This design was run with modified .lib files in place of the original ASAP7 PDK's. Gate delays, capacitances and power were changed (see the excerpt below), so these are not the results of the original ASAP7. The PDK's .lef, .gds and wire RC files are unchanged.

File: src/rtl/encode_sched_pkg.sv
// encode_sched_pkg
// Shared definitions for the encoder scheduler: source encoding,
// one-hot FSM state encoding and default port widths.
package encode_sched_pkg;

  localparam int DATA_W_DEF  = 32;
  localparam int INDEX_W_DEF = 10;

  localparam logic SRC_VARINT = 1'b0;
  localparam logic SRC_RAW    = 1'b1;

  typedef enum logic [2:0] {
    ST_IDLE = 3'b001,
    ST_SEL  = 3'b010,
    ST_SEND = 3'b100
  } state_t;

endpackage

File: src/rtl/encode_sched_arb.sv
// rr_arb2
// Two-requester round-robin arbiter. Priority goes to the requester that
// was not granted last; the last-grant register only moves when the
// parent actually takes a grant (i_upd), which may also be a locked grant
// chosen outside this arbiter.
// Ports:
//   clk, reset     clock, synchronous active-high reset
//   i_req[1:0]     request: bit 0 varint, bit 1 raw
//   i_upd          a grant was taken this cycle
//   i_upd_src      source that was granted
//   o_gnt_vld      at least one requester present
//   o_gnt_src      round-robin winner
module rr_arb2
  import encode_sched_pkg::*;
(
  input  logic       clk,
  input  logic       reset,
  input  logic [1:0] i_req,
  input  logic       i_upd,
  input  logic       i_upd_src,
  output logic       o_gnt_vld,
  output logic       o_gnt_src
);

  logic r_last;

  // Reset to raw so varint wins the first contention.
  always_ff @(posedge clk) begin
    if (reset) begin
      r_last <= SRC_RAW;
    end else if (i_upd) begin
      r_last <= i_upd_src;
    end
  end

  always_comb begin
    o_gnt_vld = |i_req;
    o_gnt_src = SRC_VARINT;
    if (i_req == 2'b11) begin
      o_gnt_src = ~r_last;
    end else if (i_req == 2'b10) begin
      o_gnt_src = SRC_RAW;
    end
  end

endmodule

File: src/rtl/encode_sched.sv
// encode_sched
// Schedules words from two show-ahead FIFOs (varint, raw) onto a single
// registered valid/ready encoder port. A source that has just issued a
// word keeps the grant while its head carries the same message index;
// otherwise the two sources are served round-robin.
// Ports:
//   clk, reset, enable                 clock, sync active-high reset, run enable
//   varint_out_*                       varint FIFO head / empty / pop
//   raw_data_out_*                     raw FIFO head / empty / pop
//   enc_valid/ready/src/data/index/wstrb  encoder port
//   words_sent                         wrapping handshake counter
module encode_sched
  import encode_sched_pkg::*;
#(
  parameter int DATA_W  = DATA_W_DEF,
  parameter int INDEX_W = INDEX_W_DEF
) (
  input  logic               clk,
  input  logic               reset,
  input  logic               enable,
  input  logic               varint_out_fifo_empty,
  input  logic [DATA_W-1:0]  varint_out_data,
  input  logic [INDEX_W-1:0] varint_out_index,
  output logic               varint_out_fifo_pop,
  input  logic               raw_data_out_fifo_empty,
  input  logic [DATA_W-1:0]  raw_data_out_data,
  input  logic [INDEX_W-1:0] raw_data_out_index,
  input  logic [3:0]         raw_data_out_wstrb,
  output logic               raw_data_out_fifo_pop,
  output logic               enc_valid,
  input  logic               enc_ready,
  output logic               enc_src,
  output logic [DATA_W-1:0]  enc_data,
  output logic [INDEX_W-1:0] enc_index,
  output logic [3:0]         enc_wstrb,
  output logic [15:0]        words_sent
);

  state_t r_state;
  state_t w_state_nxt;

  logic               r_lock_vld;
  logic               r_lock_src;
  logic [INDEX_W-1:0] r_lock_idx;

  logic               r_enc_valid;
  logic               r_enc_src;
  logic [DATA_W-1:0]  r_enc_data;
  logic [INDEX_W-1:0] r_enc_index;
  logic [3:0]         r_enc_wstrb;
  logic [15:0]        r_words_sent;

  logic w_v_hit;
  logic w_r_hit;
  logic w_lock_hit;
  logic w_arb_vld;
  logic w_arb_src;
  logic w_gnt_vld;
  logic w_gnt_src;
  logic w_take;

  // Lock holds only while the locked source still presents the same index.
  assign w_v_hit    = !varint_out_fifo_empty && (varint_out_index == r_lock_idx);
  assign w_r_hit    = !raw_data_out_fifo_empty && (raw_data_out_index == r_lock_idx);
  assign w_lock_hit = r_lock_vld && ((r_lock_src == SRC_VARINT) ? w_v_hit : w_r_hit);

  rr_arb2 u_arb (
    .clk       (clk),
    .reset     (reset),
    .i_req     ({!raw_data_out_fifo_empty, !varint_out_fifo_empty}),
    .i_upd     (w_take),
    .i_upd_src (w_gnt_src),
    .o_gnt_vld (w_arb_vld),
    .o_gnt_src (w_arb_src)
  );

  assign w_gnt_vld = w_lock_hit || w_arb_vld;
  assign w_gnt_src = w_lock_hit ? r_lock_src : w_arb_src;

  always_comb begin
    w_state_nxt           = r_state;
    w_take                = 1'b0;
    varint_out_fifo_pop   = 1'b0;
    raw_data_out_fifo_pop = 1'b0;
    unique case (r_state)
      ST_IDLE: begin
        if (enable) w_state_nxt = ST_SEL;
      end
      ST_SEL: begin
        if (!enable) begin
          w_state_nxt = ST_IDLE;
        end else if (w_gnt_vld) begin
          w_take      = 1'b1;
          w_state_nxt = ST_SEND;
        end
      end
      ST_SEND: begin
        if (enc_ready) w_state_nxt = ST_SEL;
      end
      default: w_state_nxt = ST_IDLE;
    endcase
    // Pops are combinational, so block them while reset is held.
    if (reset) w_take = 1'b0;
    varint_out_fifo_pop   = w_take && (w_gnt_src == SRC_VARINT);
    raw_data_out_fifo_pop = w_take && (w_gnt_src == SRC_RAW);
  end

  always_ff @(posedge clk) begin
    if (reset) begin
      r_state      <= ST_IDLE;
      r_lock_vld   <= 1'b0;
      r_lock_src   <= SRC_VARINT;
      r_lock_idx   <= '0;
      r_enc_valid  <= 1'b0;
      r_enc_src    <= SRC_VARINT;
      r_enc_data   <= '0;
      r_enc_index  <= '0;
      r_enc_wstrb  <= 4'h0;
      r_words_sent <= 16'h0000;
    end else begin
      r_state <= w_state_nxt;
      if (w_take) begin
        r_enc_valid <= 1'b1;
        r_enc_src   <= w_gnt_src;
        r_lock_vld  <= 1'b1;
        r_lock_src  <= w_gnt_src;
        if (w_gnt_src == SRC_RAW) begin
          r_enc_data  <= raw_data_out_data;
          r_enc_index <= raw_data_out_index;
          r_enc_wstrb <= raw_data_out_wstrb;
          r_lock_idx  <= raw_data_out_index;
        end else begin
          r_enc_data  <= varint_out_data;
          r_enc_index <= varint_out_index;
          r_enc_wstrb <= 4'hF;
          r_lock_idx  <= varint_out_index;
        end
      end else if ((r_state == ST_SEL) && enable) begin
        // Evaluated in SEL with nothing taken: the lock condition failed.
        r_lock_vld <= 1'b0;
      end
      if ((r_state == ST_SEND) && enc_ready) begin
        r_enc_valid  <= 1'b0;
        r_words_sent <= r_words_sent + 16'd1;
      end
    end
  end

  assign enc_valid  = r_enc_valid;
  assign enc_src    = r_enc_src;
  assign enc_data   = r_enc_data;
  assign enc_index  = r_enc_index;
  assign enc_wstrb  = r_enc_wstrb;
  assign words_sent = r_words_sent;

endmodule

File: config.mk
export PLATFORM = asap7
export DESIGN_NAME = encode_sched
export DESIGN_NICKNAME = d
export VERILOG_FILES = /design/src/rtl/encode_sched_pkg.sv /design/src/rtl/encode_sched_arb.sv /design/src/rtl/encode_sched.sv
export SDC_FILE = /design/constraint.sdc
export NUM_CORES = 1
export LEC_CHECK = 0
export ABC_AREA = 1
export BUFFER_PORTS_ARGS = -buffer_cell BUFx2_ASAP7_75t_R
export CORE_MARGIN = 2
export CORE_UTILIZATION = 33
export CORNER = WC
export DETAILED_ROUTE_END_ITERATION = 12
export PLACE_DENSITY = 0.67
export SLEW_MARGIN = 20
export SYNTH_ARGS = -nofsm -noshare
export SYNTH_HDL_FRONTEND = slang
export SYNTH_SLANG_ARGS = --single-unit
export WC_NLDM_LIB_FILES = /design/modified/asap7sc7p5t_AO_RVT_SS_nldm_211120.lib /design/modified/asap7sc7p5t_INVBUF_RVT_SS_nldm_220122.lib /design/modified/asap7sc7p5t_OA_RVT_SS_nldm_211120.lib /design/modified/asap7sc7p5t_SIMPLE_RVT_SS_nldm_211120.lib /design/modified/asap7sc7p5t_SEQ_RVT_SS_nldm_220123.lib
File: constraint.sdc
# times in ps, capacitances in fF
create_clock -name clk -period 550 [get_ports clk]
set_input_delay 55 -clock clk [delete_from_list [all_inputs] [get_ports clk]]
set_output_delay 55 -clock clk [all_outputs]
set_load 3 [all_outputs]
File: asap7_excerpts/config.mk
# Some lines of asap7/config.mk
# The design's config.mk overrides what is set with ?=.
export DONT_USE_CELLS          = *x1p*_ASAP7* *xp*_ASAP7*
export DONT_USE_CELLS          += SDF* ICG*
export IO_PLACER_H             ?= M4
export IO_PLACER_V             ?= M5
export PLACE_DENSITY ?= 0.60
export MIN_ROUTING_LAYER       ?= M2
export MIN_CLK_ROUTING_LAYER   ?= M4
export MAX_ROUTING_LAYER       ?= M7
File: asap7_excerpts/tech.lef
# Some lines of asap7/lef/asap7_tech_1x_201209.lef
LAYER M2
  TYPE ROUTING ;
  DIRECTION HORIZONTAL ;
  WIDTH 0.018 ;
  PITCH 0.045 0.036 ;
END M2
LAYER M3
  TYPE ROUTING ;
  DIRECTION VERTICAL ;
  PITCH 0.036 ;
  WIDTH 0.018 ;
END M3
LAYER M4
  TYPE ROUTING ;
  DIRECTION HORIZONTAL ;
  PITCH 0.048 ;
  WIDTH 0.024 ;
END M4
LAYER M5
  TYPE ROUTING ;
  DIRECTION VERTICAL ;
  PITCH 0.048 ;
  WIDTH 0.024 ;
END M5
LAYER M6
  TYPE ROUTING ;
  DIRECTION HORIZONTAL ;
  PITCH 0.064 ;
  WIDTH 0.032 ;
END M6
LAYER M7
  TYPE ROUTING ;
  DIRECTION VERTICAL ;
  PITCH 0.064 ;
  WIDTH 0.032 ;
  TYPE ROUTING ;
  DIRECTION VERTICAL ;
END M7
# Some lines of asap7/lef/asap7sc7p5t_28_R_1x_220121a.lef
SITE asap7sc7p5t
  CLASS CORE ;
  SIZE 0.054 BY 0.270 ;
END asap7sc7p5t
File: asap7_excerpts/setRC.tcl
# Some lines of asap7/setRC.tcl
# Resistance in kohm and capacitance in fF, per um of wire. Final timing uses extracted values instead.
set_layer_rc -layer M2 -resistance 4.62311E-02 -capacitance 1.84542E-01
set_layer_rc -layer M3 -resistance 3.63251E-02 -capacitance 1.53955E-01
set_layer_rc -layer M4 -resistance 2.03083E-02 -capacitance 1.89434E-01
set_layer_rc -layer M5 -resistance 1.93005E-02 -capacitance 1.71593E-01
set_layer_rc -layer M6 -resistance 1.18619E-02 -capacitance 1.76146E-01
set_layer_rc -layer M7 -resistance 1.25311E-02 -capacitance 1.47030E-01
set_wire_rc -signal -resistance 3.23151E-02 -capacitance 1.73323E-01
set_wire_rc -clock -resistance 5.13971E-02 -capacitance 1.44549E-01
File: asap7_excerpts/modified/cells.lib
/* modified .lib (not the original values) */
/* Excerpt of the modified library that the flow read. Cells: for some kinds of gate, the type with
   the most instances after synthesis of the first run. Some cells of the worst setup path after
   synthesis of the first run are included. Delay tables are given for some arcs of that path, cut
   to the rows and columns near its slews and loads. Further tables are examples, with their first
   few index points only. Units and nominal conditions, the same in each file, are given once. Other
   cells, attributes and tables are omitted. */
/* /design/modified/asap7sc7p5t_AO_RVT_SS_nldm_211120.lib (modified) */
library (asap7sc7p5t_AO_RVT_SS_nldm_211120) {
  delay_model : table_lookup;
  capacitive_load_unit (1,ff);
  leakage_power_unit : "1pW";
  time_unit : "1ps";
  voltage_unit : "1V";
  nom_voltage : 0.63;
  lu_table_template (delay_template_7x7_x1) {
    variable_1 : input_net_transition;
    variable_2 : total_output_net_capacitance;
  }
  cell (AO21x1_ASAP7_75t_R) {
    area : 0.08748;
    leakage_power () {
      value : 2951.8;
    }
    pin (Y) {
      direction : output;
      function : "(A1 * A2) + (B)";
    }
    pin (A1) {
      direction : input;
      capacitance : 0.463055;
      rise_capacitance : 0.463055;
      fall_capacitance : 0.456354;
    }
    pin (A2) {
      direction : input;
      capacitance : 0.475427;
      rise_capacitance : 0.475213;
      fall_capacitance : 0.475427;
    }
    pin (B) {
      direction : input;
      capacitance : 0.476227;
      rise_capacitance : 0.472807;
      fall_capacitance : 0.476227;
    }
  }
  cell (AOI21x1_ASAP7_75t_R) {
    area : 0.11664;
    pin (Y) {
      direction : output;
      function : "(!A1 * !B) + (!A2 * !B)";
      timing () {
        related_pin : "A2";
        timing_sense : negative_unate;
        timing_type : combinational;
        cell_rise (delay_template_7x7_x1) {
          index_1 ("20, 40");
          index_2 ("0.36, 0.72");
          values ( \
            "19.873, 22.7747", \
            "24.1532, 27.6389" \
          );
        }
      }
    }
    pin (A1) {
      direction : input;
      capacitance : 0.926505;
      rise_capacitance : 0.918729;
      fall_capacitance : 0.926505;
    }
    pin (A2) {
      direction : input;
      capacitance : 0.796817;
      rise_capacitance : 0.796817;
      fall_capacitance : 0.794793;
    }
    pin (B) {
      direction : input;
      capacitance : 0.959715;
      rise_capacitance : 0.959715;
      fall_capacitance : 0.957816;
    }
  }
}
/* /design/modified/asap7sc7p5t_INVBUF_RVT_SS_nldm_220122.lib (modified) */
library (asap7sc7p5t_INVBUF_RVT_SS_nldm_211120) {
  lu_table_template (delay_template_7x7_x1) {
    variable_1 : input_net_transition;
    variable_2 : total_output_net_capacitance;
  }
  cell (BUFx2_ASAP7_75t_R) {
    area : 0.0729;
    leakage_power () {
      value : 3356.9;
    }
    pin (Y) {
      direction : output;
      function : "A";
    }
    pin (A) {
      direction : input;
      capacitance : 0.430525;
      rise_capacitance : 0.430525;
      fall_capacitance : 0.430419;
    }
  }
  cell (BUFx6f_ASAP7_75t_R) {
    area : 0.1458;
    pin (Y) {
      direction : output;
      function : "A";
      timing () {
        related_pin : "A";
        timing_sense : positive_unate;
        timing_type : combinational;
        cell_rise (delay_template_7x7_x1) {
          index_1 ("40, 80, 160");
          index_2 ("2.88, 5.76, 11.52, 23.04");
          values ( \
            "49.9993, 55.7097, 66.0519, 85.4739", \
            "64.2037, 70.2117, 80.7008, 100.199", \
            "84.2293, 90.7266, 101.534, 121.093" \
          );
        }
      }
    }
    pin (A) {
      direction : input;
      capacitance : 0.951354;
      rise_capacitance : 0.951354;
      fall_capacitance : 0.950317;
    }
  }
  cell (INVx1_ASAP7_75t_R) {
    area : 0.04374;
    leakage_power () {
      value : 1506.25;
    }
    pin (Y) {
      direction : output;
      function : "!A";
    }
    pin (A) {
      direction : input;
      capacitance : 0.590341;
      rise_capacitance : 0.590341;
      fall_capacitance : 0.589674;
    }
  }
  cell (INVx2_ASAP7_75t_R) {
    area : 0.05832;
    pin (Y) {
      direction : output;
      function : "!A";
      timing () {
        related_pin : "A";
        timing_sense : negative_unate;
        timing_type : combinational;
        cell_rise (delay_template_7x7_x1) {
          index_1 ("80, 160, 320");
          index_2 ("2.88, 5.76");
          values ( \
            "35.1993, 49.5942", \
            "46.5802, 66.6141", \
            "61.4327, 89.2783" \
          );
        }
      }
    }
    pin (A) {
      direction : input;
      capacitance : 1.13155;
      rise_capacitance : 1.13155;
      fall_capacitance : 1.1298;
    }
  }
}
/* /design/modified/asap7sc7p5t_OA_RVT_SS_nldm_211120.lib (modified) */
library (asap7sc7p5t_OA_RVT_SS_nldm_211120) {
  lu_table_template (delay_template_7x7_x1) {
    variable_1 : input_net_transition;
    variable_2 : total_output_net_capacitance;
  }
  power_lut_template (power_template_7x7_x1) {
    variable_1 : input_transition_time;
    variable_2 : total_output_net_capacitance;
  }
  cell (OAI21x1_ASAP7_75t_R) {
    area : 0.11664;
    leakage_power () {
      value : 4295.72;
    }
    pin (Y) {
      direction : output;
      function : "(!A1 * !A2) + (!B)";
      timing () {
        related_pin : "A2";
        timing_sense : negative_unate;
        timing_type : combinational;
        cell_fall (delay_template_7x7_x1) {
          index_1 ("10, 20");
          index_2 ("0.72, 1.44");
          values ( \
            "13.5937, 17.1135", \
            "16.4126, 20.075" \
          );
        }
      }
      internal_power () {
        related_pin : "B";
        when : "(!A1 * A2)";
        rise_power (power_template_7x7_x1) {
          index_1 ("5, 10, 20");
          index_2 ("0.72, 1.44, 2.88");
          values ( \
            "0.187425, 0.18977, 0.191828", \
            "0.184094, 0.186434, 0.189752", \
            "0.179601, 0.182753, 0.184964" \
          );
        }
      }
    }
    pin (A1) {
      direction : input;
      capacitance : 0.750615;
      rise_capacitance : 0.750615;
      fall_capacitance : 0.74349;
    }
    pin (A2) {
      direction : input;
      capacitance : 0.638288;
      rise_capacitance : 0.638288;
      fall_capacitance : 0.636924;
    }
    pin (B) {
      direction : input;
      capacitance : 0.852319;
      rise_capacitance : 0.851647;
      fall_capacitance : 0.852319;
    }
  }
}
/* /design/modified/asap7sc7p5t_SIMPLE_RVT_SS_nldm_211120.lib (modified) */
library (asap7sc7p5t_SIMPLE_RVT_SS_nldm_211120) {
  lu_table_template (delay_template_7x7_x1) {
    variable_1 : input_net_transition;
    variable_2 : total_output_net_capacitance;
  }
  power_lut_template (power_template_7x7_x1) {
    variable_1 : input_transition_time;
    variable_2 : total_output_net_capacitance;
  }
  cell (AND2x2_ASAP7_75t_R) {
    area : 0.08748;
    leakage_power () {
      value : 5488.06;
    }
    pin (Y) {
      direction : output;
      function : "(A * B)";
    }
    pin (A) {
      direction : input;
      capacitance : 0.384847;
      rise_capacitance : 0.384847;
      fall_capacitance : 0.375952;
    }
    pin (B) {
      direction : input;
      capacitance : 0.421734;
      rise_capacitance : 0.421304;
      fall_capacitance : 0.421734;
    }
  }
  cell (AND3x1_ASAP7_75t_R) {
    area : 0.08748;
    pin (Y) {
      direction : output;
      function : "(A * B * C)";
      timing () {
        related_pin : "C";
        timing_sense : positive_unate;
        timing_type : combinational;
        cell_fall (delay_template_7x7_x1) {
          index_1 ("20, 40, 80");
          index_2 ("0.72, 1.44");
          values ( \
            "25.9043, 29.724", \
            "32.0412, 35.89", \
            "40.4439, 44.5466" \
          );
        }
      }
    }
    pin (A) {
      direction : input;
      capacitance : 0.471854;
      rise_capacitance : 0.47046;
      fall_capacitance : 0.471854;
    }
    pin (B) {
      direction : input;
      capacitance : 0.439574;
      rise_capacitance : 0.439574;
      fall_capacitance : 0.431706;
    }
    pin (C) {
      direction : input;
      capacitance : 0.438895;
      rise_capacitance : 0.438895;
      fall_capacitance : 0.429506;
    }
  }
  cell (NAND2x1_ASAP7_75t_R) {
    area : 0.08748;
    leakage_power () {
      value : 1448.26;
    }
    pin (Y) {
      direction : output;
      function : "(!A) + (!B)";
      timing () {
        related_pin : "A";
        timing_sense : negative_unate;
        timing_type : combinational;
        cell_rise (delay_template_7x7_x1) {
          index_1 ("5, 10");
          index_2 ("0.72, 1.44");
          values ( \
            "23.701, 31.2163", \
            "26.3044, 33.8842" \
          );
        }
      }
    }
    pin (A) {
      direction : input;
      capacitance : 0.767666;
      rise_capacitance : 0.767666;
      fall_capacitance : 0.740709;
    }
    pin (B) {
      direction : input;
      capacitance : 0.767289;
      rise_capacitance : 0.767212;
      fall_capacitance : 0.767289;
    }
  }
  cell (NOR2x1_ASAP7_75t_R) {
    area : 0.08748;
    leakage_power () {
      value : 2448.08;
    }
    pin (Y) {
      direction : output;
      function : "(!A * !B)";
      timing () {
        related_pin : "A";
        timing_sense : negative_unate;
        timing_type : combinational;
        cell_rise (delay_template_7x7_x1) {
          index_1 ("10, 20, 40, 80");
          index_2 ("0.72, 1.44");
          values ( \
            "16.0441, 20.8692", \
            "18.9543, 23.8155", \
            "22.9646, 28.7458", \
            "27.6619, 34.9976" \
          );
        }
      }
      internal_power () {
        related_pin : "B";
        rise_power (power_template_7x7_x1) {
          index_1 ("5, 10, 20");
          index_2 ("0.72, 1.44");
          values ( \
            "0.193388, 0.196203", \
            "0.188203, 0.191579", \
            "0.18402, 0.186767" \
          );
        }
      }
    }
    pin (A) {
      direction : input;
      capacitance : 0.996617;
      rise_capacitance : 0.967878;
      fall_capacitance : 0.996617;
    }
    pin (B) {
      direction : input;
      capacitance : 1.01299;
      rise_capacitance : 1.01299;
      fall_capacitance : 1.01117;
    }
  }
  cell (OR3x1_ASAP7_75t_R) {
    area : 0.08748;
    leakage_power () {
      value : 1742.52;
    }
    pin (Y) {
      direction : output;
      function : "(A) + (B) + (C)";
      timing () {
        related_pin : "A";
        timing_sense : positive_unate;
        timing_type : combinational;
        cell_rise (delay_template_7x7_x1) {
          index_1 ("5, 10");
          index_2 ("0.72, 1.44");
          values ( \
            "22.5234, 28.2294", \
            "24.5653, 30.2994" \
          );
        }
      }
    }
    pin (A) {
      direction : input;
      capacitance : 0.450327;
      rise_capacitance : 0.450327;
      fall_capacitance : 0.44972;
    }
    pin (B) {
      direction : input;
      capacitance : 0.41894;
      rise_capacitance : 0.413533;
      fall_capacitance : 0.41894;
    }
    pin (C) {
      direction : input;
      capacitance : 0.419368;
      rise_capacitance : 0.412042;
      fall_capacitance : 0.419368;
    }
  }
  cell (XOR2x2_ASAP7_75t_R) {
    area : 0.16038;
    leakage_power () {
      value : 8821.3;
    }
    pin (Y) {
      direction : output;
      function : "(A * !B) + (!A * B)";
      timing () {
        related_pin : "A";
        timing_sense : positive_unate;
        timing_type : combinational;
        when : "!B";
        cell_rise (delay_template_7x7_x1) {
          index_1 ("5, 10");
          index_2 ("1.44, 2.88, 5.76");
          values ( \
            "45.6792, 54.1223, 68.6697", \
            "47.6934, 56.1184, 70.6555" \
          );
        }
      }
    }
    pin (A) {
      direction : input;
      capacitance : 0.881145;
      rise_capacitance : 0.814847;
      fall_capacitance : 0.881145;
    }
    pin (B) {
      direction : input;
      capacitance : 0.937202;
      rise_capacitance : 0.937202;
      fall_capacitance : 0.928878;
    }
  }
}
/* /design/modified/asap7sc7p5t_SEQ_RVT_SS_nldm_220123.lib (modified) */
library (asap7sc7p5t_SEQ_RVT_SS_nldm_220123) {
  lu_table_template (delay_template_7x7) {
    variable_1 : input_net_transition;
    variable_2 : total_output_net_capacitance;
  }
  power_lut_template (passive_power_template_7x1) {
    variable_1 : input_transition_time;
  }
  cell (DFFHQNx1_ASAP7_75t_R) {
    area : 0.2916;
    leakage_power () {
      value : 5509.42;
    }
    pin (QN) {
      direction : output;
      function : "IQN";
      timing () {
        related_pin : "CLK";
        timing_sense : non_unate;
        timing_type : rising_edge;
        cell_fall (delay_template_7x7) {
          index_1 ("5, 10");
          index_2 ("2.88, 5.76");
          values ( \
            "135.494, 164.053", \
            "138.227, 166.794" \
          );
        }
      }
    }
    pin (CLK) {
      direction : input;
      capacitance : 0.46897;
      rise_capacitance : 0.468895;
      fall_capacitance : 0.46897;
      internal_power () {
        when : "(!D * !QN)";
        fall_power (passive_power_template_7x1) {
          index_1 ("5, 10");
          values ( \
            "0.491919, 0.489627" \
          );
        }
      }
    }
    pin (D) {
      direction : input;
      capacitance : 0.550962;
      rise_capacitance : 0.550962;
      fall_capacitance : 0.54459;
    }
    ff (IQN,IQNN) {
      clocked_on : "CLK";
      next_state : "!D";
    }
  }
}
The following results are with the modified .lib, not the original.
Yosys cells after proc, flatten, opt, wreduce, memory -nomap -nowiden
Index checks and enable logic that the tools add are counted.
Operators by class
  add/sub/neg operators: 1
  equality and inequality tests: 10
  mux-type cells: 18
  bitwise gates (word level): 2
  reductions and logical operators: 14
Operators with widths (count)
  32-bit two-way mux: 1
  10-bit == test: 2
  16-bit by 1-bit adder with 16-bit output, second input constant: 1
  3-bit two-way mux: 4
  1-bit two-way mux: 10
  10-bit two-way mux: 1
  3-bit case mux with 3 select lines: 1
  1-bit logical AND: 7
  2-bit == test, second input constant: 2
  4-bit two-way mux: 1
  2-bit inequality test, second input constant: 2
  2-bit OR reduction: 2
  3-bit by 1-bit == test with 1-bit output, second input constant: 1
  3-bit by 2-bit == test with 1-bit output, second input constant: 1
  3-bit == test, second input constant: 1
  3-bit inequality test, second input constant: 1
  3-bit AND reduction: 1
  1-bit zero test: 2
  1-bit NOT: 2
  2-bit nonzero test: 1
  1-bit logical OR: 1
Word-level totals
  bits in registers: 69
  input bits: 94
  output and inout bits: 66
  logic and storage cells: 54

Longest topological paths before layout
Gate-level depths: netlist of the first run.
  depth in word-level cells: 10
  mapped depth: 13
  gate-level depth less buffers: 11

Hierarchy
Synthesis of the first run repeated with hierarchy kept, for this count alone.
Second synthesis, totals
  cell total of the unflattened synthesis: 698
  area, all modules: 73.571 um^2
By module, submodules not included
  encode_sched: times used 1, cells each 690, area an instance 72.623 um^2, seq. area each 19.829 um^2
  rr_arb2: times used 1, cells each 8, area an instance 0.948 um^2, seq. area each 0.292 um^2

Worst setup path after synthesis of the first run
OpenSTA, ideal clock, no wires.
  path kind: reg2reg
  from: reg enc_index[6] (netlist name)
  to: reg r_enc_data[16] (netlist: enc_data[16])
  setup time: 45.4 ps
  arrival time: 551.1 ps
  path slack: -46.6 ps
  cell stages (with the launch flop): 14
  path buffers: 2
  period minus slack after synthesis: 596.6 ps
  path through: DFFHQNx1 INVx2 NOR2x1 NOR2x1 NOR3x1 AND3x1 OAI21x1 INVx1 OAI21x1 BUFx6f BUFx6f AND2x2 OAI21x1 AOI21x1
RTL lines
  to (signal assigned): line encode_sched.sv:128  | r_enc_data <= raw_data_out_data;
  to (signal assigned): line encode_sched.sv:133  | r_enc_data <= varint_out_data;
  to (decl): line encode_sched.sv:48  | logic [DATA_W-1:0] r_enc_data;

Use of the excerpt's cells after synthesis of the first run
Cells by type
  INVx1: count 117, area of all instances 5.118 um^2
  NOR2x1: count 90, area of all instances 7.873 um^2
  DFFHQNx1: count 69, area of all instances 20.120 um^2
  AO21x1: count 57, area of all instances 4.986 um^2
  AND2x2: count 56, area of all instances 4.899 um^2
  OAI21x1: count 52, area of all instances 6.065 um^2
  AOI21x1: count 51, area of all instances 5.949 um^2
  BUFx2: count 32, area of all instances 2.333 um^2
  AND3x1: count 21, area of all instances 1.837 um^2
  NAND2x1: count 9, area of all instances 0.787 um^2
  INVx2: count 9, area of all instances 0.525 um^2
  OR3x1: count 5, area of all instances 0.437 um^2
  XOR2x2: count 3, area of all instances 0.481 um^2
  BUFx6f: count 2, area of all instances 0.292 um^2
  types not in the excerpt (9): count 30, area of all instances 4.155 um^2
  all cells: count 603, area of all instances 65.858 um^2

Worst setup path after synthesis of the first run, arc by arc
OpenSTA, ideal clock, no wires.
Launch
  path kind: reg2reg
  launch clock arrival: 0.0 ps
Arcs
  DFFHQNx1: arc CLK to QN, edge in and out rise to fall, slew at the input 0.0 ps, load 3.48 fF, arc delay 138.7 ps
  INVx2: arc A to Y, edge in and out fall to rise, slew at the input 90.8 ps, load 4.01 fF, arc delay 42.7 ps
  NOR2x1: arc B to Y, edge in and out rise to fall, slew at the input 52.1 ps, load 1.00 fF, arc delay 25.8 ps
  NOR2x1: arc A to Y, edge in and out fall to rise, slew at the input 24.7 ps, load 1.18 fF, arc delay 23.1 ps
  NOR3x1: arc C to Y, edge in and out rise to fall, slew at the input 31.6 ps, load 0.43 fF, arc delay 24.6 ps
  AND3x1: arc C to Y, edge in and out fall to fall, slew at the input 23.3 ps, load 0.64 fF, arc delay 26.5 ps
  OAI21x1: arc A2 to Y, edge in and out fall to rise, slew at the input 11.2 ps, load 0.59 fF, arc delay 17.4 ps
  INVx1: arc A to Y, edge in and out rise to fall, slew at the input 38.3 ps, load 0.64 fF, arc delay 17.1 ps
  OAI21x1: arc A2 to Y, edge in and out fall to rise, slew at the input 17.0 ps, load 3.26 fF, arc delay 37.8 ps
  BUFx6f: arc A to Y, edge in and out rise to rise, slew at the input 63.3 ps, load 10.46 fF, arc delay 72.7 ps
  BUFx6f: arc A to Y, edge in and out rise to rise, slew at the input 49.0 ps, load 4.21 fF, arc delay 55.9 ps
  AND2x2: arc B to Y, edge in and out rise to rise, slew at the input 26.9 ps, load 0.64 fF, arc delay 30.0 ps
  OAI21x1: arc A2 to Y, edge in and out rise to fall, slew at the input 12.5 ps, load 0.79 fF, arc delay 14.7 ps
  AOI21x1: arc A2 to Y, edge in and out fall to rise, slew at the input 32.0 ps, load 0.55 fF, arc delay 24.2 ps
At the end point
  arrival time: 551.1 ps
  data required time: 504.6 ps
  path slack: -46.6 ps

The following results are with the modified .lib, not the original.
==> results of run 1 <==
-- power groups by stage --
stage | logic [mW] | clock network (mW) | registers [mW]
2_1_floorplan | 0.0332 | 0 | 0.137
3_3_place_gp | 0.0462 | 0 | 0.137
3_5_place_dp | 0.0462 | 0 | 0.137
4_1_cts | 0.0623 | 0.0930 | 0.131
5_1_grt | 0.0704 | 0.0973 | 0.131
6_report | 0.0671 | 0.0911 | 0.131
-- state kept, by name (all words and copies together) (netlist names), 3 cells and up --
name and count:
r_state 3, enc_wstrb 4, enc_data 32, enc_index 10
words_sent 16
-- placed cells by master (no fill, tap or decap) --
cell type,synthesis,final
OAI21x1,52,52
DFFHQNx1,69,69
OR3x1,5,5
NOR2x2,0,32
BUFx5,0,3
INVx2,9,10
AND3x1,21,21
INVx5,0,1
OAI22x1,6,6
NOR3x1,1,1
NOR2x1,90,58
OA21x2,10,10
AND2x4,1,26
INVx1,117,115
AND2x2,56,31
OA211x2,2,2
BUFx4,0,9
BUFx2,32,260
AO21x1,57,57
INVx3,0,2
AOI21x1,51,51
AND4x1,2,2
AOI221x1,1,1
BUFx6f,2,15
XOR2x2,3,3
BUFx24,0,2
NAND2x1,9,9
BUFx3,3,26
BUFx12f,4,25
-- worst max-delay path, stage by stage (launching register included) --
cell,delay [ps]
DFFHQNx1,170
XOR2x2,94
AND3x1,34
AND3x1,34
OAI21x1,16
OAI21x1,32
BUFx3,58
NOR2x2,25
BUFx6f,53
-- area by class of cell --
cell class	instances	area [µm²]	area share [%]
repair buffers	327	30.1	29.9
inverters	126	5.69	5.65
clock buffers	13	2.03	2.02
multi-input cells	367	39.5	39.3
well taps	102	2.97	2.96
clock inverters	2	0.175	0.174
flip-flops and latches	69	20.1	20.0
-- metal layers --
layer  track usage (%)  vias up
M1                   -     2458
M2                14.8     3009
M3                12.9      349
M4                3.28      100
M5                2.81        0
M6                   0        0
M7                   0        -
-- worst paths after layout --
check / slack (ps) / start / endpoint / cells past startpoint
hold reg to reg: 130 / words_sent[3]$_SDFFE_PP0P_ / words_sent[3]$_SDFFE_PP0P_ / 1
hold / removal: 11 / varint_out_data[6] / enc_data[6]$_SDFFE_PP0P_ / 5
setup reg to reg: -159 / enc_index[9]$_SDFFE_PP0P_ / enc_data[19]$_SDFFE_PP0P_ / 16
setup / recovery: -171 / enc_index[8]$_SDFFE_PP0P_ / raw_data_out_fifo_pop / 8
-- kinds of logic after synthesis --
family                 Yosys count  share of synthesized area (%)
AND/OR/NAND/NOR                185                           24.8
AO/OA/AOI/OAI                  179                           29.4
buffers and inverters          167                           14.5
flip-flops                      69                           30.6
XOR/XNOR                         3                          0.731
-- metrics by stage --
stage | setup WS (ps) | cells
2_1_floorplan | -42.2 | 603
3_3_place_gp | -79.5 | 867
3_5_place_dp | -89.2 | 867
4_1_cts | -184 | 985
5_1_grt | -206 | 1006
6_report | -171 | 1006
-- timing repair --
item,4_1_cts,5_1_grt
setup buffers,10,6
endpoints found under the setup margin,50,51
resized for setup,83,36
cloned,7,2
hold buffers,86,19
pin swaps,47,32
endpoints found under the hold margin,48,18
==> run metrics, run 1 <==
status finished, violations left; failing checks negative setup slack; pin count of the biggest net entering global routing 59; Clock Power Share roughly a third; synth top area cells DFFHQNx1 (31%), NOR2x1 (12%), OAI21x1 (9.2%), AOI21x1 (9.0%), INVx1 (7.8%); endpoint class of the critical path primary output; IO Port Bufs 159; Slew Limit Fails 0; Reg clk slew, reported paths 58 ps; Comb pwr share 23.2%; Die Height 18.1 µm; worst slew pin tran 180 ps; top-count cell post-synth INVx1; Leak Pwr approximately 2800 nW; Arr. time, crit path approximately 670 ps; Total Power 0.289 mW; ant diodes 0; P_sw 0.0759 mW; Seq/Total Area, Yosys between 30 and 40%; Yosys warnings 1; post-synth top area cell DFFHQNx1; Peak VDD IR ~1.2 mV; post-synth top area share 30.6%; GRT Util Overall 6.89%; Root Buffer BUFx4; Seq pwr share 45.3%; data required time of the critical path 495 ps; share of post-route cells with drive strength above 1 50.6%; CTS tree built; wire length on M3 just under 900 µm; final-report hold violation count 0; Hold WC Path Type input port to register; Async S/R FF share, synth 0%; Area Growth Syn to Fin 52.7%; first-pass GRT wire length between 2000 and 3000 µm; Final Instance Area 101 µm²; Cell Area, Synth 65.9 µm²; M2 WL 736 µm; die boundary width 18.1 µm; FF+latch count, synth a little under 70; Residual DRC 0; Slew headroom around 44%; ys flop type DFFHQNx1; worst hold slack approximately 11 ps; Tmin final 721 ps; unrepaired setup endpoints after global routing true; syn nets 697; crit path kind register to primary output; switch share a little over a quarter; Final Setup Violations slightly below 50; num rows 51; Longest Clk Path Bufs 2; total die area roughly 330 µm²; CTS buffer count 9; initial core utilization 34.1%; Critical Path Source Type register; vias in the first global route 5722; post-route ant nets 0; Internal 0.211 mW; synthesized instance count 603; Yosys cell types 23; CTS sink count 69; DP HPWL 1300 µm; final worst setup slack -171 ps; Max Used Layer M5; Pwr per Cell Area roughly 2900 nW/µm²; WL per Instance 1.91 µm; Avg Cell Area, Syn ~0.11 µm²; Final Skew 10.5 ps; core area 193 µm²; Nets roughly 990; WL final just under 2000 µm; top cells by count, synth INVx1 (117), NOR2x1 (90), DFFHQNx1 (69); final core occ 52.0%; I/O pin total 160; area post-placement 82.7 µm²; Vias between 5000 and 6000; Setup TNS Final -5903 ps; FMAX 1.39 GHz; Filler cells 924; fin crit share 131%; WL M4 205 µm; crit path max fanout 4; DRT Pass-1 Iters 4; H-tree depth 3; remaining global-route overflow 0; drt initial violations 96; Placer Congestion 0.537; routed vias/inst 5.88; max-cap violations 0; Clock Latency Late Sink 147 ps
No activity file was read; power rests on OpenSTA's default activity.
==> inputs of run 2 (changes only) <==
--- a/config.mk
+++ b/config.mk
@@ -5,7 +5,6 @@
 export SDC_FILE = /design/constraint.sdc
 export NUM_CORES = 1
 export LEC_CHECK = 0
-export ABC_AREA = 1
 export BUFFER_PORTS_ARGS = -buffer_cell BUFx2_ASAP7_75t_R
 export CORE_MARGIN = 2
 export CORE_UTILIZATION = 33
The following results are with the modified .lib, not the original.
==> run metrics, run 2 <==
WL per Instance 2.16 µm (+13%); CTS buffer count 9 (unchanged); worst hold stages 4 (-1); Placer Congestion 0.549 (+2.3%); Seq/Total Area, Yosys 31.1% (+0.53 points); endpoint class of the critical path primary output; GRT Util Overall 7.37% (+0.48 points); total die area 324 µm² (-1.3%); FMAX 1.45 GHz (+4.3%); pre-CTS setup slack -30.9 ps (+58.2 ps); max-cap violations 0 (unchanged); Async S/R FF share, synth 0% (unchanged); r2r endpoint enc_data[1]$_SDFFE_PP0P_; core area 192 µm² (-0.77%); first-pass GRT wire length 3060 µm (+6.1%); Leak Pwr 2760 nW (-1.8%); Pwr per Cell Area 2960 nW/µm² (+3.1%); Cell Area, Synth 64.7 µm² (-1.7%); initial core utilization 33.7% (-0.32 points); commonest non-fill, non-tap cell in the layout BUFx2; end point of the worst hold path enc_index[7]$_SDFFE_PP0P_; vias in the first global route 5888 (+2.9%); Filler cells 864 (-6.5%); Total Power 0.293 mW (+1.3%); I/O pin total 160 (unchanged); Reg clk slew, reported paths 53 ps (-5 ps); die boundary width 18.0 µm (-0.67%); Longest Clk Path Bufs 2 (unchanged); Residual DRC 0 (unchanged); Die Height 18.0 µm (-0.67%); final-report hold violation count 0 (unchanged); Nets 940 (-5.4%); worst hold slack 15.0 ps (+4.15 ps); syn nets 583 (-16%); post-synth top area share 31.1% (+0.53 points); Hold WC Path Type input port to register; post-synth top area cell DFFHQNx1; top-count cell post-synth OA21x2; DRT Pass-1 Iters 6 (+2); IO Port Bufs 159 (unchanged); max reg flops 32 (unchanged); Peak VDD IR 1.12 mV (-4.2%); WL final 2060 µm (+7.0%); crit path max fanout 5 (+1); ant diodes 0 (unchanged); r2r startpoint enc_index[7]$_SDFFE_PP0P_; Avg Cell Area, Syn 0.132 µm² (+21%); crit path kind register to primary output; unrepaired setup endpoints after global routing true; final core occ 51.5% (-0.49 points); Slew headroom 45.7% (+2.0 points); synthesized instance count 489 (-19%); post-route ant nets 0 (unchanged); final worst setup slack -142 ps (+29.5 ps); FF+latch count, synth 69 (unchanged); CTS sink count 69 (unchanged); Yosys warnings 1 (unchanged); Placed Cells 749 (-14%); final cell count without fillers 953 (-5.3%); routed vias/inst 6.41 (+9.1%); CTS tree built; DP HPWL 1390 µm (+7.2%); R2R Setup Slk -120 ps (+39 ps); Yosys cell types 33 (+43%); status finished, violations left; Vias 6112 (+3.3%); data required time of the critical path 495 ps (about the same); Arr. time, crit path 637 ps (-29 ps); cells on worst reg2reg path 9 (-7); Final Setup Violations 45 (-8.2%); ys flop type DFFHQNx1; Root Buffer BUFx4; commonest non-fill, non-tap cells in the layout BUFx2 (322), OA21x2 (82), DFFHQNx1 (69); share of post-route cells with drive strength above 1 69.6% (+19 points); pin count of the biggest net entering global routing 60 (+1.7%); remaining global-route overflow 0 (unchanged); top cells by count, synth OA21x2 (82), INVx1 (70), DFFHQNx1 (69); worst slew pin tran 174 ps (-6.49 ps); Tmin final 692 ps (-29.5 ps); H-tree depth 3 (unchanged); fin crit share 126% (-5.4 points); hold path start varint_out_index[7]; Slew Limit Fails 0 (unchanged); drt initial violations 71 (-26%); failing checks negative setup slack; Critical Path Source Type register; num rows 51 (unchanged); synth top area cells DFFHQNx1 (31%), OA31x2 (15%), OA21x2 (13%), AND4x1 (7.3%), INVx1 (4.7%); Area Growth Syn to Fin 52.7% (about the same); Final Skew 10.1 ps (-0.382 ps); Clock Latency Late Sink 149 ps (+2 ps)
-- run 2: cell count changes in the layout (fill, tap and decap cells not counted), moves of 25 or more --
| cell | delta |
|---|---|
| AND2x2 | -25 |
| INVx1 | -48 |
| NOR2x2 | -31 |
| AO21x1 | -46 |
| NOR2x1 | -48 |
| OA31x2 | +43 |
| AND4x1 | +44 |
| OA21x2 | +72 |
| AND2x4 | -26 |
| AOI21x1 | -41 |
| BUFx2 | +62 |
| OAI21x1 | -46 |
-- run 2: where the power goes --
group	total, mW	internal [mW]	switching (mW)
Sequential	0.133	0.131	0.00177
Clock	0.0960	0.0516	0.0443
Combinational	0.0642	0.0345	0.0273
-- run 2: cell families after synthesis --
kind of cell | Yosys count | synth area share, %
buffers and inverters | 115 | 10.3
AO/OA/AOI/OAI | 159 | 33.5
flip-flops | 69 | 31.1
AND/OR/NAND/NOR | 115 | 17.3
XOR/XNOR | 31 | 7.70
-- run 2: worst max-delay path by stage --
stage,end,slack [ps],startpoint,cells after the start
after floorplan,words_sent[14]$_SDFFE_PP0P_,-67,words_sent[1]$_SDFFE_PP0P_,8
after global placement,enc_data[11]$_SDFFE_PP0P_,-26,enc_index[8]$_SDFFE_PP0P_,6
after detailed placement,enc_data[7]$_SDFFE_PP0P_,-31,enc_index[8]$_SDFFE_PP0P_,6
after CTS,varint_out_fifo_pop,-150,enc_index[7]$_SDFFE_PP0P_,7
after global routing,varint_out_fifo_pop,-180,enc_index[7]$_SDFFE_PP0P_,7
final,varint_out_fifo_pop,-142,enc_index[7]$_SDFFE_PP0P_,7
-- run 2: per-layer routing --
metal  global-route usage, %  routed length [µm]  vias to the layer above
M7                         0                   0                        -
M4                      2.80                 231                      111
M1                         -                   -                     2414
M6                         0                   0                        0
M2                      15.3                 739                     3153
M3                      14.7                 951                      434
M5                      3.17                 139                        0
-- run 2: critical path: stages (launching register included) --
cell,delay [ps]
DFFHQNx1,133
BUFx3,56
XNOR2x2,75
OR4x1,69
OA31x2,52
NOR2x2,28
NOR2x1,26
BUFx6f,49
-- run 2: final cells by class --
type | count | area [µm²] | share of cell area, %
clock buffer | 15 | 2.32 | 2.35
clock inverter | 1 | 0.0875 | 0.0885
inverter | 70 | 3.12 | 3.16
multi-input combinational | 305 | 38.2 | 38.7
sequential | 69 | 20.1 | 20.4
tap | 102 | 2.97 | 3.01
timing repair buffer | 391 | 32.0 | 32.4
-- run 2: metrics by stage --
step                area [µm²]  setup TNS [ps]
finish                    98.8           -5066
CTS                       96.0           -3168
floorplan                 64.9            -120
global placement          80.4            -871
global route              98.8           -5959
detailed placement        80.4            -975
-- run 2: what timing repair did --
action,in CTS,in global routing
gates cloned,3,4
resized for setup,29,12
pin swaps,13,4
setup buffers,11,7
hold endpoints to repair,53,19
hold buffers,148,19
setup endpoints to repair,46,52
==> inputs of run 3 (changes only) <==
==> constraint.sdc (replaced) <==
# times in ps, capacitances in fF
create_clock -name clk -period 600 [get_ports clk]
set_input_delay 60 -clock clk [delete_from_list [all_inputs] [get_ports clk]]
set_output_delay 60 -clock clk [all_outputs]
set_load 3 [all_outputs]
The following results are with the modified .lib, not the original.
==> run metrics, run 3 (synthesized netlist as in run 2, its figures left out) <==
WL per Instance 2.21 µm (+2.4%); DP HPWL 1380 µm (-1.0%); CTS buffer count 9 (unchanged); Reg clk slew, reported paths 59 ps (+6 ps); DRT Pass-1 Iters 4 (-2); Area Growth Syn to Fin 44.1%; endpoint class of the critical path primary output; Final Setup Violations 44 (-2.2%); die boundary width 18.0 µm (unchanged); routed vias/inst 6.69 (+4.3%); commonest non-fill, non-tap cells in the layout BUFx2 (299), OA21x2 (82), INVx1 (69), DFFHQNx1 (69), AND4x1 (46); Arr. time, crit path 638 ps (about the same); crit path kind register to primary output; remaining global-route overflow 0 (unchanged); final-report hold violation count 0 (unchanged); initial core utilization 33.7% (unchanged); pin count of the biggest net entering global routing 60 (unchanged); first-pass GRT wire length 2900 µm (-5.3%); Critical Path Source Type register; CTS tree built; share of post-route cells with drive strength above 1 67.5% (-2.1 points); data required time of the critical path 540 ps (+45 ps); max reg flops 32 (unchanged); Slew Limit Fails 0 (unchanged); worst slew pin tran 159 ps (-15.2 ps); vias in the first global route 5539 (-5.9%); commonest non-fill, non-tap cell in the layout BUFx2; H-tree depth 3 (unchanged); num rows 51 (unchanged); Tmin final between 600 and 700 ps; Pwr per Cell Area 2700 nW/µm² (-9.0%); crit path max fanout 4 (-1); Vias 6047 (-1.1%); status finished, violations left; fin crit share 116%; IO Port Bufs 159 (unchanged); Die Height 18.0 µm (unchanged); post-route ant nets 0 (unchanged); CTS sink count 69 (unchanged); Placer Congestion 0.542 (-1.3%); max incr delay on CP 168 ps (+35 ps); I/O pin total 160 (unchanged); Hold WC Path Type input port to register; unrepaired setup endpoints after global routing true; ordered cell list for the critical path XNOR2x2, OR3x1, OA31x2, NOR2x2, NOR2x1, BUFx6f; Nets 891 (-5.2%); Peak VDD IR 0.805 mV (-28%); GRT Util Overall 6.95% (-0.42 points); Crit-path slowest cell DFFHQNx1; pre-CTS setup slack 25.3 ps (+56.2 ps); ant diodes 0 (unchanged); total die area 324 µm² (unchanged); Root Buffer BUFx4; core area 192 µm² (unchanged); Longest Clk Path Bufs 2 (unchanged); FMAX 1.43 GHz; WL final 2000 µm (-2.9%); R2R Setup Slk -27 ps (+93 ps); max-cap violations 0 (unchanged); Clock Latency Late Sink 149 ps (about the same); Slew headroom 50.4% (+4.8 points); drt initial violations 144 (+100%); Leak Pwr 2540 nW (-8.2%); Residual DRC 0 (unchanged); failing checks negative setup slack; Total Power 0.252 mW (-14%); Final Skew 11.9 ps (+1.83 ps); final worst setup slack -97.7 ps (+43.9 ps)
[run 3: changes by cell type in the layout (fill, tap and decap cells not counted), sizes merged]
cell / previous run / this run
BUF: 406 / 353
INV: 71 / 75
[run 3: worst max-delay path, delay by kind of cell, from the launching register on]
| kind | cells | cell delay [ps] |
|---|---|---|
| DFF | 1 | 168 |
| and+or+nand+nor | 3 | 110 |
| xor gates and xnor gates | 1 | 107 |
| AOI/OAI and AO/OA | 1 | 52 |
| buffers and inverters | 1 | 50 |
[run 3: per-stage QoR]
| stage | hold slack [ps] | instances | util [%] | setup TNS, ps | instance area [µm²] |
|---|---|---|---|---|---|
| floorplan | 67.8 | 489 | - | -17.1 | 64.8 |
| global placement | 110 | 726 | 40.7 | 0 | 78.0 |
| detailed placement | 112 | 726 | 40.7 | 0 | 78.0 |
| CTS | 0.0587 | 862 | 46.6 | -514 | 89.4 |
| global route | 0.0615 | 904 | 48.6 | -1870 | 93.3 |
| finish | 7.62 | 904 | 48.6 | -1139 | 93.3 |
[run 3: worst paths after layout]
| kind | cells past startpoint | to | start |
|---|---|---|---|
| max | 6 | varint_out_fifo_pop | enc_index[2]$_SDFFE_PP0P_ |
| min | 3 | r_lock_vld$_SDFFE_PP0P_ | reset |
| max reg2reg | 7 | enc_index[3]$_SDFFE_PP0P_ | enc_index[1]$_SDFFE_PP0P_ |
| min reg2reg | 2 | words_sent[10]$_SDFFE_PP0P_ | words_sent[9]$_SDFFE_PP0P_ |
[run 3: timing repair]
item | CTS | global route
endpoints found under the setup margin | 2 | 45
pin swaps | 7 | 44
resized for setup | 11 | 17
setup buffers | 9 | 7
hold buffers | 111 | 31
endpoints found under the hold margin | 50 | 26
gates cloned | 0 | 5
[run 3: cell type report]
cell class | count | area (µm²)
clock buffers | 11 | 1.50
clock inverters | 5 | 0.408
fillers | 881 | 98.6
inverters | 70 | 3.08
multi-input cells | 305 | 38.2
flip-flops and latches | 69 | 20.1
well taps | 102 | 2.97
repair buffers | 342 | 27.0
[run 3: routing by layer]
metal  global-route usage, %  part of all wire, %  wire [µm]  up-vias
M1                         -                    -          -     2315
M2                      14.3                   35        702     3195
M3                      13.7                   47        949      412
M4                      2.84                   10        209      125
M5                      3.13                  7.0        141        0
M6                         0                    0          0        0
M7                         0                    0          0        -
[run 3: report_power, final]
part | internal, mW | leakage, nW | switching [mW] | total [mW]
logic | 0.0281 | 2170 | 0.0238 | 0.0541
clock network | 0.0329 | 62.7 | 0.0426 | 0.0756
registers | 0.120 | 307 | 0.00179 | 0.122
total | 0.181 | 2540 | 0.0682 | 0.252
